**config.mk**
```make
export PLATFORM = asap7
export DESIGN_NAME = costas_psk_tx_scheduler
export DESIGN_NICKNAME = d
export VERILOG_FILES = /design/src/rtl/costas_psk_tx_scheduler.sv
export SDC_FILE = /design/constraint.sdc
export NUM_CORES = 1
export LEC_CHECK = 0
export BUFFER_PORTS_ARGS = -buffer_cell BUFx4_ASAP7_75t_R
export CAP_MARGIN = 0
export CORE_MARGIN = 1.5
export CORE_UTILIZATION = 30
export CORNER = TC
export DETAILED_ROUTE_END_ITERATION = 7
export PLACE_DENSITY = 0.54
export RECOVER_POWER = 50
export SLEW_MARGIN = 25
export SYNTH_ARGS = -nofsm -noshare
export SYNTH_HDL_FRONTEND = slang
export SYNTH_SLANG_ARGS = --single-unit
```
**constraint.sdc**
```tcl
# times in ps, capacitances in fF
create_clock -name sys_clk -period 310 [get_ports sys_clk]
set_clock_uncertainty 10 [all_clocks]
set_input_delay 62 -clock sys_clk [delete_from_list [all_inputs] [get_ports sys_clk]]
set_output_delay 62 -clock sys_clk [all_outputs]
set_load 1 [all_outputs]
```
**src/rtl/costas_psk_tx_scheduler.sv**
```systemverilog
// Costas/PSK beacon scheduler: latches requests, arbitrates round-robin, starts frames on PPS, drives MCU strobes and DDS fq_ud.
// Latency: grant registered 2 sys_clk edges after the first edge sampling pps=1; all outputs registered.
// No backpressure: requests are sticky until granted; COSTAS_PPS_TIMEOUT_EN adds a missing-PPS grant timeout and the pps_lost flag.
module costas_psk_tx_scheduler #(
    parameter int CLK_HZ             = 27000000,
    parameter int PSK_SIGNAL_RATE_HZ = 125,
    parameter int COSTAS_SYM_CYCLES  = 2700000,
    parameter int COSTAS_LEN         = 7,
    parameter int PSK_LEN            = 128,
    parameter int GUARD_CYCLES       = 27000,
    parameter int PPS_TIMEOUT_CYCLES = 40500000
) (
    input  logic sys_clk,
    input  logic rst_n,
    input  logic pps,
    input  logic costas_txrq,
    input  logic psk_txrq,
    output logic mcu_costas_trigger,
    output logic mcu_costas_clk,
    output logic mcu_psk_trigger,
    output logic mcu_psk_clk,
    output logic fq_ud,
    output logic busy,
    output logic pps_lost
);
    localparam int PSK_SYM_CYCLES = CLK_HZ / PSK_SIGNAL_RATE_HZ;
    localparam int MAX_LEN = (COSTAS_LEN > PSK_LEN) ? COSTAS_LEN : PSK_LEN;
    localparam int MAX_SYM = (COSTAS_SYM_CYCLES > PSK_SYM_CYCLES) ? COSTAS_SYM_CYCLES : PSK_SYM_CYCLES;
    localparam int MAX_SG  = (MAX_SYM > GUARD_CYCLES) ? MAX_SYM : GUARD_CYCLES;
    localparam int MAX_CYC = (MAX_SG > PPS_TIMEOUT_CYCLES) ? MAX_SG : PPS_TIMEOUT_CYCLES;
    localparam int SW = $clog2(MAX_LEN + 1);
    localparam int CW = $clog2(MAX_CYC + 1);

    localparam logic [CW-1:0] COSTAS_SYM_LAST = CW'(COSTAS_SYM_CYCLES - 1);
    localparam logic [CW-1:0] PSK_SYM_LAST    = CW'(PSK_SYM_CYCLES - 1);
    localparam logic [CW-1:0] GUARD_LAST      = CW'(GUARD_CYCLES - 1);
    localparam logic [SW-1:0] COSTAS_LEN_LAST = SW'(COSTAS_LEN - 1);
    localparam logic [SW-1:0] PSK_LEN_LAST    = SW'(PSK_LEN - 1);
`ifdef COSTAS_PPS_TIMEOUT_EN
    localparam logic [CW-1:0] TIMEOUT_LAST    = CW'(PPS_TIMEOUT_CYCLES - 1);
`endif

    typedef enum logic [1:0] {IDLE, COSTAS_RUN, PSK_RUN, GUARD} state_t;

    state_t        state, state_nxt;
    logic [CW-1:0] cyc, cyc_nxt;
    logic [SW-1:0] sym, sym_nxt;
    logic          costas_pend, costas_pend_nxt;
    logic          psk_pend, psk_pend_nxt;
    logic          rr_psk, rr_psk_nxt;
    logic          costas_trig_nxt, costas_clk_nxt;
    logic          psk_trig_nxt, psk_clk_nxt;
    logic          fq_ud_nxt, busy_nxt, pps_lost_nxt;
    logic          grant, pick_psk;
    logic          pps_meta, pps_sync, pps_prev;
    logic          pps_edge;

    assign pps_edge = pps_sync & ~pps_prev;

    always_ff @(posedge sys_clk or negedge rst_n) begin
        if (!rst_n) begin
            state              <= IDLE;
            cyc                <= '0;
            sym                <= '0;
            costas_pend        <= 1'b0;
            psk_pend           <= 1'b0;
            rr_psk             <= 1'b0;
            pps_meta           <= 1'b0;
            pps_sync           <= 1'b0;
            pps_prev           <= 1'b0;
            mcu_costas_trigger <= 1'b0;
            mcu_costas_clk     <= 1'b0;
            mcu_psk_trigger    <= 1'b0;
            mcu_psk_clk        <= 1'b0;
            fq_ud              <= 1'b0;
            busy               <= 1'b0;
            pps_lost           <= 1'b0;
        end else begin
            state              <= state_nxt;
            cyc                <= cyc_nxt;
            sym                <= sym_nxt;
            costas_pend        <= costas_pend_nxt;
            psk_pend           <= psk_pend_nxt;
            rr_psk             <= rr_psk_nxt;
            pps_meta           <= pps;
            pps_sync           <= pps_meta;
            pps_prev           <= pps_sync;
            mcu_costas_trigger <= costas_trig_nxt;
            mcu_costas_clk     <= costas_clk_nxt;
            mcu_psk_trigger    <= psk_trig_nxt;
            mcu_psk_clk        <= psk_clk_nxt;
            fq_ud              <= fq_ud_nxt;
            busy               <= busy_nxt;
            pps_lost           <= pps_lost_nxt;
        end
    end

    always_comb begin
        state_nxt       = state;
        cyc_nxt         = cyc;
        sym_nxt         = sym;
        // Arbitration uses the registered flags, so a request landing on the grant edge waits for the next PPS.
        costas_pend_nxt = costas_pend | costas_txrq;
        psk_pend_nxt    = psk_pend | psk_txrq;
        rr_psk_nxt      = rr_psk;
        costas_trig_nxt = mcu_costas_trigger;
        psk_trig_nxt    = mcu_psk_trigger;
        costas_clk_nxt  = 1'b0;
        psk_clk_nxt     = 1'b0;
        fq_ud_nxt       = 1'b0;
        busy_nxt        = busy;
        pps_lost_nxt    = pps_lost;
        grant           = 1'b0;
        pick_psk        = psk_pend & (~costas_pend | rr_psk);

        case (state)
            IDLE: begin
                if (costas_pend | psk_pend) begin
                    if (pps_edge) begin
                        grant = 1'b1;
                    end
`ifdef COSTAS_PPS_TIMEOUT_EN
                    else if (cyc == TIMEOUT_LAST) begin
                        grant        = 1'b1;
                        pps_lost_nxt = 1'b1;
                    end else begin
                        cyc_nxt = cyc + 1'b1;
                    end
`endif
                end
`ifdef COSTAS_PPS_TIMEOUT_EN
                else begin
                    cyc_nxt = '0;
                end
`endif
                if (grant) begin
                    state_nxt = pick_psk ? PSK_RUN : COSTAS_RUN;
                    if (costas_pend & psk_pend) begin
                        rr_psk_nxt = ~pick_psk;
                    end
                    if (pick_psk) begin
                        psk_pend_nxt = psk_txrq;
                        psk_trig_nxt = 1'b1;
                        psk_clk_nxt  = 1'b1;
                    end else begin
                        costas_pend_nxt = costas_txrq;
                        costas_trig_nxt = 1'b1;
                        costas_clk_nxt  = 1'b1;
                    end
                    fq_ud_nxt = 1'b1;
                    busy_nxt  = 1'b1;
                    cyc_nxt   = '0;
                    sym_nxt   = '0;
                end
            end
            COSTAS_RUN, PSK_RUN: begin
                if (cyc == ((state == PSK_RUN) ? PSK_SYM_LAST : COSTAS_SYM_LAST)) begin
                    cyc_nxt = '0;
                    if (sym == ((state == PSK_RUN) ? PSK_LEN_LAST : COSTAS_LEN_LAST)) begin
                        state_nxt       = GUARD;
                        costas_trig_nxt = 1'b0;
                        psk_trig_nxt    = 1'b0;
                        sym_nxt         = '0;
                    end else begin
                        sym_nxt   = sym + 1'b1;
                        fq_ud_nxt = 1'b1;
                        if (state == PSK_RUN) begin
                            psk_clk_nxt = 1'b1;
                        end else begin
                            costas_clk_nxt = 1'b1;
                        end
                    end
                end else begin
                    cyc_nxt = cyc + 1'b1;
                end
            end
            GUARD: begin
                // PPS edges seen here are dropped; pending flags simply carry over.
                if (cyc == GUARD_LAST) begin
                    state_nxt = IDLE;
                    busy_nxt  = 1'b0;
                    cyc_nxt   = '0;
                end else begin
                    cyc_nxt = cyc + 1'b1;
                end
            end
            default: begin
                state_nxt = IDLE;
            end
        endcase
    end
endmodule

```
==> impl_metrics.csv, run 1 <==
group,metric,value,unit
power,power_density,11600,nW/µm²
sta,setup_ws,-17.0,ps
worst_setup_path,cp-start-kind,"register",
clock_network,cts_htree_levels,2,
grt,use_m3,0.111,
grt,grt_first_pass_wirelength,1590,µm
die,fp.coreArea,145,µm²
yosys,synth_top_cell_by_area,"DFFASRHQNx1",
worst_setup_path,timing.rr.start,"cyc[0]",
sta,fin_crit_sh,1.05,
layout,final_common_cell,"BUFx3",
yosys,syn_inst,323,
sta,min_period,327,ps
yosys,syn_area_per_cell,0.139,µm²
yosys,yosysSeqAreaShare,0.404,
sta,worst_slew_margin_rel,0.320,
clock_network,clock_latency,60,ps
worst_setup_path,rrSetupSlack,-17,ps
die,dieArea,233,µm²
layout,area_delta_synth_final,30.1,%
yosys,yosysTopAreaCellShare,0.404,
grt,use_m4,0.00975,
power,finalPower,0.678,mW
layout,final_cell_mix,"BUFx3, DFFASRHQNx1, TIEHIx1",
clock_network,cts_buffers,5,
grt,grt_pass1_vias,3263,
yosys,ys_ff_latch,48,
route,viasPerCell,6.52,
sta,slew_violations,0,
die,start_util,0.311,
yosys,syn-cell-area,45.0,µm²
clock_network,root_buffer,"BUFx4",
yosys,synth_area_leaders,"DFFASRHQNx1, AO21x1, INVx1",
sta,tightest_slew,218,ps
route,ant_nets,0,
worst_setup_path,worstPathMaxFanout,4,
worst_setup_path,reg2reg_to,"cyc[25]",
power,p_leak,52.9,nW
layout,diodes,0,
placement,hpwlAfterDp,731,µm
worst_setup_path,crit_path_end_kind,"register",
clock_network,cts_tree,"done",
yosys,yosysWarnings,1,
route,drc,0,
route,totalWireLength,987,µm
power,ir_drop,3.03,mV
sta,tns,-65.2,ps
die,chipWidth,15.3,µm
grt,grtUsagem2,0.124,
worst_hold_path,whs_path_depth,2,
route,drtIter0Drc,65,
placement,gp_congestion,0.522,
layout,nets,461,
sta,rsz0062_at_grt,"true",
yosys,synth.distinct_cells,33,
grt,grt_usage,0.0537,
layout,stdcell_area,58.6,µm²
layout,multi_input_area,24.2,µm²
die,ios,12,
layout,regArea,18.2,µm²
layout,stdcell_count,545,
worst_hold_path,hp-start,"pps",
placement,port_buffers,10,
die,dieHeight,15.3,µm
grt,top_usage_layer,"M2",
grt,grt_max_degree,49,
sta,hold_viol_final,0,
worst_hold_path,holdPathEnd,"pps_meta",
placement,place_ws,-15.7,ps
route,vias,3556,
die,row_count,44,
layout,n_fill_cell,743,
clock_network,clk_pin_slew,28,ps
route,routedWlPerCell,1.81,µm
grt,grt.overflow.total,0,
worst_setup_path,r2r_cells,6,
clock_network,numClockSinks,48,
placement,place_area,55.9,µm²
worst_setup_path,critical_path_class,"reg2reg",
sta,fmax,3.06,GHz
worst_hold_path,hp-class,"in2reg",
outcome,status,"complete, but fails checks",
layout,final_layout_size_suffix_gt1_frac,0.372,
worst_setup_path,worstPathRequired,344,ps
outcome,violations,"negative setup slack",
worst_setup_path,crit_arrival,361,ps
route,firstDrtPassIters,4,
job,maxCapViolations,0,
placement,placed_cells,522,
sta,finalSetupViolations,15,
clock_network,cts_buffer_depth,2,
-- cells in the mapped netlist --
| cell | n |
|---|---|
| OA21x2 | 8 |
| AO32x1 | 4 |
| AO211x2 | 1 |
| AND3x1 | 17 |
| AND2x2 | 17 |
| DFFASRHQNx1 | 48 |
| AOI22x1 | 1 |
| OAI22x1 | 3 |
| OR4x1 | 17 |
| XOR2x2 | 6 |
| OAI21x1 | 11 |
| AO22x1 | 11 |
| AND5x1 | 2 |
| OR3x1 | 17 |
| AO221x1 | 5 |
| NOR2x1 | 11 |
| TIEHIx1 | 1 |
| BUFx2 | 13 |
| TIELOx1 | 1 |
| AO21x1 | 23 |
| AOI21x1 | 5 |
| AOI211x1 | 2 |
| NAND2x1 | 15 |
| INVx1 | 40 |
| AND4x1 | 8 |
| OR2x2 | 10 |
| AO21x2 | 1 |
| AO31x2 | 7 |
| OA211x2 | 5 |
| OR5x1 | 6 |
| BUFx3 | 1 |
| OA31x2 | 2 |
| XNOR2x2 | 4 |
-- state kept, by name, summed over array words and instances, names as in the netlist --
signal / cells
busy: 1
costas_pend: 1
cyc: 26
fq_ud: 1
mcu_costas_clk: 1
mcu_costas_trigger: 1
mcu_psk_clk: 1
mcu_psk_trigger: 1
pps_meta: 1
pps_prev: 1
pps_sync: 1
psk_pend: 1
rr_psk: 1
state: 2
sym: 8
-- layout make-up --
cell class / instances / share of cell area
repair buffers: 92 / 0.151
multi-input cells: 220 / 0.413
clock inverters: 2 / 0.00299
clock buffers: 6 / 0.0117
inverters: 40 / 0.0301
tie cells: 49 / 0.0366
well taps: 88 / 0.0438
flip-flops and latches: 48 / 0.311
-- worst max-delay path by stage --
stage,startpoint,end,slack (ps),depth (start not counted)
floorplan,cyc[0],cyc[25],-45,7
global placement,cyc[4],cyc[25],-14,6
detailed placement,cyc[4],cyc[25],-16,6
CTS,cyc[0],cyc[25],-15,6
global route,cyc[0],cyc[25],-22,6
finish,cyc[0],cyc[25],-17,6
-- worst max-delay path: stages, from the launching register on --
cell         delay [ps]
DFFASRHQNx1          65
OR4x1                48
OR5x1                59
OR4x1                45
OR3x1                31
XOR2x2               33
AND2x2               19
-- metrics by stage --
step | hold WS [ps] | utilization
final | 12.9 | 0.404
after CTS | 9.11 | 0.399
after global routing | 8.26 | 0.404
after detailed placement | 39.0 | 0.386
after global placement | 37.8 | 0.386
after floorplan | 30.8 | -
-- report_power, final --
part	internal, mW	total [mW]	switching, mW
combinational	0.186	0.410	0.225
clock	0.0435	0.106	0.0627
sequential	0.150	0.162	0.0120
total	0.379	0.678	0.299
-- per-layer routing --
layer | wire length [µm] | vias to the layer above
M5 | 18 | 0
M2 | 408 | 1997
M7 | 0 | -
M4 | 56 | 19
M6 | 0 | 0
M3 | 503 | 162
M1 | - | 1378
-- repair_timing --
item / 4_1_cts / 5_1_grt
setup endpoints to repair: 22 / 34
setup buffers: 8 / 4
gates resized for setup: 9 / 7
cloned: 2 / 0
pin swaps: 7 / 18
hold endpoints to repair: 1 / 0
hold buffers: 1 / 0
-- logic make-up after synthesis --
group / after synthesis / synth area share
other cells: 2 / 0.00194
xor+xnor: 10 / 0.0356
simple gates: 120 / 0.246
compound gates: 89 / 0.250
buf+inv: 54 / 0.0619
flops: 48 / 0.404
Note: power is estimated with default switching activity, not from simulation.
==> inputs of run 2 (changes only) <==
--- a/config.mk
+++ b/config.mk
@@ -13,6 +13,7 @@
 export DETAILED_ROUTE_END_ITERATION = 7
 export PLACE_DENSITY = 0.54
 export RECOVER_POWER = 50
+export REMOVE_ABC_BUFFERS = 1
 export SLEW_MARGIN = 25
 export SYNTH_ARGS = -nofsm -noshare
 export SYNTH_HDL_FRONTEND = slang
==> constraint.sdc (replaced) <==
# times in ps, capacitances in fF
create_clock -name sys_clk -period 290 [get_ports sys_clk]
set_clock_uncertainty 10 [all_clocks]
set_input_delay 58 -clock sys_clk [delete_from_list [all_inputs] [get_ports sys_clk]]
set_output_delay 58 -clock sys_clk [all_outputs]
set_load 1 [all_outputs]
==> impl_metrics.csv, run 2 (synthesis results as in run 1) <==
group,metric,value,unit
outcome,status,"complete, but fails checks",
outcome,violations,"negative setup slack",
clock_network,numClockSinks,48,
grt,grt_max_degree,49,
worst_setup_path,worstPathRequired,326,ps
worst_hold_path,whs_path_depth,2,
clock_network,cts_buffer_depth,2,
placement,hpwlAfterDp,794,µm
die,dieHeight,15.3,µm
worst_setup_path,crit_path_max_incr_delay,66,ps
worst_setup_path,crit_arrival,369,ps
layout,area_delta_synth_final,38.8,%
die,start_util,0.311,
worst_setup_path,cpMaxStageDelayCell,"DFFASRHQNx1",
worst_setup_path,cp_num_cells,7,
worst_setup_path,worstPathMaxFanout,4,
sta,fmax,3.01,GHz
clock_network,clk_pin_slew,31,ps
grt,grt_usage,0.0570,
grt,grt_pass1_vias,3558,
placement,gp_congestion,0.558,
sta,hold_viol_final,0,
die,fp.coreArea,145,µm²
power,power_density,12800,nW/µm²
clock_network,cts_htree_levels,2,
power,netSwitchingFraction,0.435,
route,wl_m3,547,µm
power,switchingPower,0.347,mW
worst_setup_path,crit_path_end_kind,"register",
grt,grt_first_pass_wirelength,1710,µm
route,wl_m4,71,µm
layout,top_regs,"cyc x26, sym x8, state x2",
layout,final_layout_size_suffix_gt1_frac,0.424,
power,p_comb_frac,0.648,
sta,worst_slew_margin_rel,0.300,
route,viasPerCell,6.39,
layout,final_common_cell,"BUFx3",
layout,final_cell_mix,"BUFx3, DFFASRHQNx1, TIEHIx1",
worst_setup_path,critical_path_class,"reg2reg",
die,ios,12,
die,dieArea,233,µm²
worst_setup_path,cp_cell_sequence,"OR4x1 > OR5x1 > BUFx3 > OR5x1 > OR3x1 > INVx1 > AO21x2",
die,chipWidth,15.3,µm
clock_network,root_buffer,"BUFx4",
layout,regMostFlops,"cyc",
power,p_leak,60.7,nW
route,firstDrtPassIters,4,
power,power_frac_clock,0.137,
layout,stdcell_count,586,
grt,grt.overflow.total,0,
route,vias,3743,
power,seqPwrFrac,0.215,
route,routedWlPerCell,1.81,µm
sta,setup_ws,-42.5,ps
sta,slew_violations,0,
route,wl_m2,429,µm
power,p_int,0.450,mW
worst_setup_path,path_buf_inv,2,
die,row_count,44,
layout,diodes,0,
route,drc,0,
power,finalPower,0.797,mW
clock_network,cts_tree,"done",
sta,fin_crit_sh,1.15,
sta,min_period,333,ps
layout,post-route-util,0.431,
sta,finalSetupViolations,39,
placement,port_buffers,10,
route,ant_nets,0,
job,maxCapViolations,0,
clock_network,cts_buffers,5,
power,ir_drop,3.76,mV
worst_setup_path,path_delay_family,"simple AND/OR/NAND/NOR gates",
placement,placed_cells,552,
sta,tns,-939,ps
route,totalWireLength,1060,µm
sta,rsz0062_at_grt,"true",
route,drtIter0Drc,84,
worst_setup_path,cp-start-kind,"register",
layout,largest_reg_flops,26,
worst_hold_path,hp-class,"in2reg",
worst_setup_path,path_common_cell,"OR5x1",
worst_setup_path,r2r_cells,7,
clock_network,clock_latency,61,ps
sta,tightest_slew,224,ps
layout,nets,502,
run 2: stage by stage:
step	hold slack [ps]	area [µm²]	setup WS [ps]
2_1_floorplan	26.8	46.0	-97.8
3_3_place_gp	37.1	58.7	-42.9
3_5_place_dp	38.2	58.7	-45.2
4_1_cts	6.28	61.7	-43.3
5_1_grt	4.38	62.5	-48.4
6_report	6.99	62.5	-42.5
run 2: routing by layer:
metal  share of wire  vias to the layer above  GRT usage
M1                 -                     1460          -
M2              0.40                     2150      0.129
M3              0.52                      119      0.122
M4             0.067                       14     0.0139
M5             0.011                        0    0.00904
M6                 0                        0          0
M7                 0                        -          0
run 2: worst paths after layout:
| check | from | endpoint | slack (ps) |
|---|---|---|---|
| max | cyc[6] | cyc[24] | -43 |
| min | pps | pps_meta | 7 |
| max reg2reg | cyc[6] | cyc[24] | -43 |
| min reg2reg | pps_meta | pps_sync | 37 |
| max in group asynchronous | rst_n | cyc[3] | 195 |
| min in group asynchronous | rst_n | costas_pend | 22 |
run 2: cell type report:
cell class	count	area, µm²
Multi-Input combinational cell	220	24.4
Tap cell	88	2.57
Clock inverter	3	0.277
Timing Repair Buffer	133	12.6
Fill cell	750	82.5
Tie cell	49	2.14
Clock buffer	5	0.510
Inverter	40	1.76
Sequential cell	48	18.2
run 2: power groups by stage:
| stage | logic, mW | registers (mW) | clock network (mW) |
|---|---|---|---|
| floorplan | 0.263 | 0.193 | 0 |
| global placement | 0.447 | 0.176 | 0 |
| detailed placement | 0.450 | 0.176 | 0 |
| CTS | 0.493 | 0.172 | 0.111 |
| global route | 0.540 | 0.173 | 0.116 |
| finish | 0.517 | 0.172 | 0.109 |
run 2: timing repair:
action,CTS,global route
setup endpoints to repair,39,40
pin swaps,37,19
gates cloned,2,1
gates resized for setup,14,7
setup buffers,19,4
hold buffers,1,0
endpoints found under the hold margin,1,0
==> inputs of run 3 (changes only) <==
--- a/config.mk
+++ b/config.mk
@@ -5,6 +5,7 @@
 export SDC_FILE = /design/constraint.sdc
 export NUM_CORES = 1
 export LEC_CHECK = 0
+export ABC_AREA = 1
 export BUFFER_PORTS_ARGS = -buffer_cell BUFx4_ASAP7_75t_R
 export CAP_MARGIN = 0
 export CORE_MARGIN = 1.5
==> impl_metrics.csv, run 3 <==
group,metric,value,unit
outcome,status,"complete, but fails checks",
outcome,violations,"negative setup slack",
sta,tightest_slew,217,ps
worst_setup_path,cp-start-kind,"register",
worst_setup_path,reg2reg_to,"cyc[13]",
power,ir_drop,6.72,mV
sta,hold_viol_final,0,
yosys,synth_compound_area_frac,0.137,
grt,grt.overflow.total,0,
yosys,synth_comb_area_leader,"simple AND/OR/NAND/NOR gates",
sta,tns,-303,ps
layout,largest_reg_flops,26,
grt,grt_first_pass_wirelength,1560,µm
layout,n_fill_cell,792,
worst_setup_path,cp_cell_sequence,"INVx3 > NAND2x2 > BUFx6f > OAI21x1 > NAND3x2 > OAI21x1 > NAND2x2 > INVx5 > OAI22x1",
yosys,synth_simple_gate_area_frac,0.364,
worst_hold_path,hp-class,"in2reg",
sta,min_period,304,ps
yosys,yosysTopAreaCellShare,0.369,
layout,top_regs,"cyc x26, sym x8, state x2",
route,firstDrtPassIters,4,
sta,rsz0062_at_grt,"true",
route,viasPerCell,5.84,
job,maxCapViolations,0,
yosys,synth_xor_area_frac,0.0553,
yosys,ys_ff_latch,48,
grt,grt_pass1_vias,3227,
worst_setup_path,crit_arrival,334,ps
worst_setup_path,timing.rr.start,"state[1]",
layout,regArea,18.2,µm²
layout,final_layout_size_suffix_gt1_frac,0.334,
clock_network,cts_buffers,5,
placement,gp_congestion,0.523,
sta,setup_ws,-14.4,ps
route,ant_nets,0,
layout,multi_input_area,27.7,µm²
clock_network,clk_pin_slew,27,ps
yosys,async_reset_ff_frac,1.00,
yosys,yosysSeqAreaShare,0.369,
yosys,syn-cell-area,49.3,µm²
yosys,ys.flop_type,"DFFASRHQNx1",
worst_setup_path,r2r_cells,9,
clock_network,cts_htree_levels,2,
route,drc,0,
grt,grt_max_degree,49,
power,p_leak,51.8,nW
worst_setup_path,worstPathMaxFanout,11,
die,fp.coreArea,162,µm²
yosys,syn_area_per_cell,0.135,µm²
layout,diodes,0,
sta,fin_crit_sh,1.05,
die,ios,12,
grt,grt_usage,0.0483,
die,row_count,47,
yosys,synth_area_leaders,"DFFASRHQNx1, NOR2x1, NAND2x1",
power,power_density,16600,nW/µm²
clock_network,cts_tree,"done",
worst_hold_path,holdPathEnd,"pps_meta",
route,totalWireLength,958,µm
clock_network,root_buffer,"BUFx4",
layout,regMostFlops,"cyc",
die,start_util,0.304,
worst_hold_path,whs_path_depth,2,
worst_setup_path,path_buf_inv,3,
route,drtIter0Drc,30,
worst_setup_path,crit_path_end_kind,"register",
layout,stdcell_count,591,
layout,nets,502,
clock_network,cts_buffer_depth,2,
worst_setup_path,cpMaxStageDelayCell,"DFFASRHQNx1",
power,finalPower,1.03,mW
die,dieArea,250,µm²
sta,finalSetupViolations,34,
yosys,yosysMostFrequentCell,"NOR2x1",
placement,placed_cells,575,
die,dieHeight,15.8,µm
sta,worst_slew_margin_rel,0.321,
clock_network,numClockSinks,48,
die,chipWidth,15.8,µm
yosys,yosysWarnings,1,
layout,final_common_cell,"BUFx3",
clock_network,clock_latency,59,ps
route,vias,3449,
sta,whs,9.46,ps
yosys,synthAdderAreaFrac,0,
route,routedWlPerCell,1.62,µm
worst_setup_path,path_delay_family,"simple AND/OR/NAND/NOR gates",
worst_hold_path,hp-start,"pps",
sta,fmax,3.28,GHz
placement,port_buffers,10,
yosys,synth_common_cells,"NOR2x1, DFFASRHQNx1, INVx1, NAND2x1, AND3x1",
worst_setup_path,crit_path_max_incr_delay,70,ps
sta,slew_violations,0,
worst_setup_path,rrSetupSlack,-14,ps
worst_setup_path,worstPathRequired,319,ps
placement,place_area,60.2,µm²
layout,stdcell_area,62.1,µm²
placement,hpwlAfterDp,747,µm
layout,final_cell_mix,"BUFx3, NOR2x1, DFFASRHQNx1, TIEHIx1, INVx1",
worst_setup_path,critical_path_class,"reg2reg",
yosys,synth.distinct_cells,37,
yosys,syn_inst,366,
yosys,synth_top_cell_by_area,"DFFASRHQNx1",
layout,area_delta_synth_final,26.0,%
==> run 3: cell types whose count changed after synthesis, sizes merged, moves of 6 or more <==
cell,previous run,this run
OAI22,3,10
AO31,7,0
NAND2,15,37
AO22,11,0
OR5,6,0
NOR2,11,67
XOR2,6,13
INV,40,52
AO21,24,17
AOI21,5,13
OR4,17,5
NAND3,0,6
AND3,17,23
OR2,10,3
==> run 3: metrics by stage <==
step | worst slack (ps) | util
detailed placement | -11.9 | 0.370
global route | -25.2 | 0.382
finish | -14.4 | 0.382
floorplan | -81.2 | -
global placement | -9.96 | 0.370
CTS | -11.2 | 0.381
==> run 3: worst max-delay path by stage <==
stage	slack [ps]	cells after the start	end	from
final	-14	9	cyc[13]	state[1]
after global routing	-25	9	sym[1]	state[1]
after CTS	-11	10	cyc[23]	state[1]
after detailed placement	-12	9	cyc[25]	state[1]
after global placement	-10	8	cyc[12]	state[0]
after floorplan	-81	7	cyc[19]	state[0]
==> run 3: per-layer routing <==
layer | share of wire | wire, µm | track usage
M2 | 0.42 | 400 | 0.108
M7 | 0 | 0 | 0
M4 | 0.052 | 50 | 0.0106
M3 | 0.52 | 495 | 0.104
M6 | 0 | 0 | 0
M5 | 0.013 | 12 | 0.00985
==> run 3: kinds of logic after synthesis <==
kind of cell / Yosys count
buffers and inverters: 61
and+or+nand+nor: 178
AOI/OAI and AO/OA: 60
other: 2
DFF: 48
xor gates and xnor gates: 17
==> run 3: timing repair <==
| action | CTS | global route |
|---|---|---|
| pin swaps | 9 | 18 |
| hold buffers | 1 | 0 |
| endpoints found under the setup margin | 32 | 36 |
| setup buffers | 7 | 1 |
| cloned | 0 | 0 |
| hold endpoints to repair | 1 | 0 |
| resized for setup | 4 | 3 |
==> run 3: where the power goes <==
part	internal [mW]	switching [mW]
Combinational	0.288	0.399
Clock	0.0476	0.0641
Sequential	0.204	0.0309
Total	0.540	0.494
==> run 3: final cells by class <==
type,count,share of cell area
Multi-Input combinational cell,255,0.445
Tap cell,94,0.0441
Clock buffer,6,0.0115
Tie cell,49,0.0345
Clock inverter,1,0.00141
Sequential cell,48,0.293
Inverter,52,0.0408
Timing Repair Buffer,86,0.129
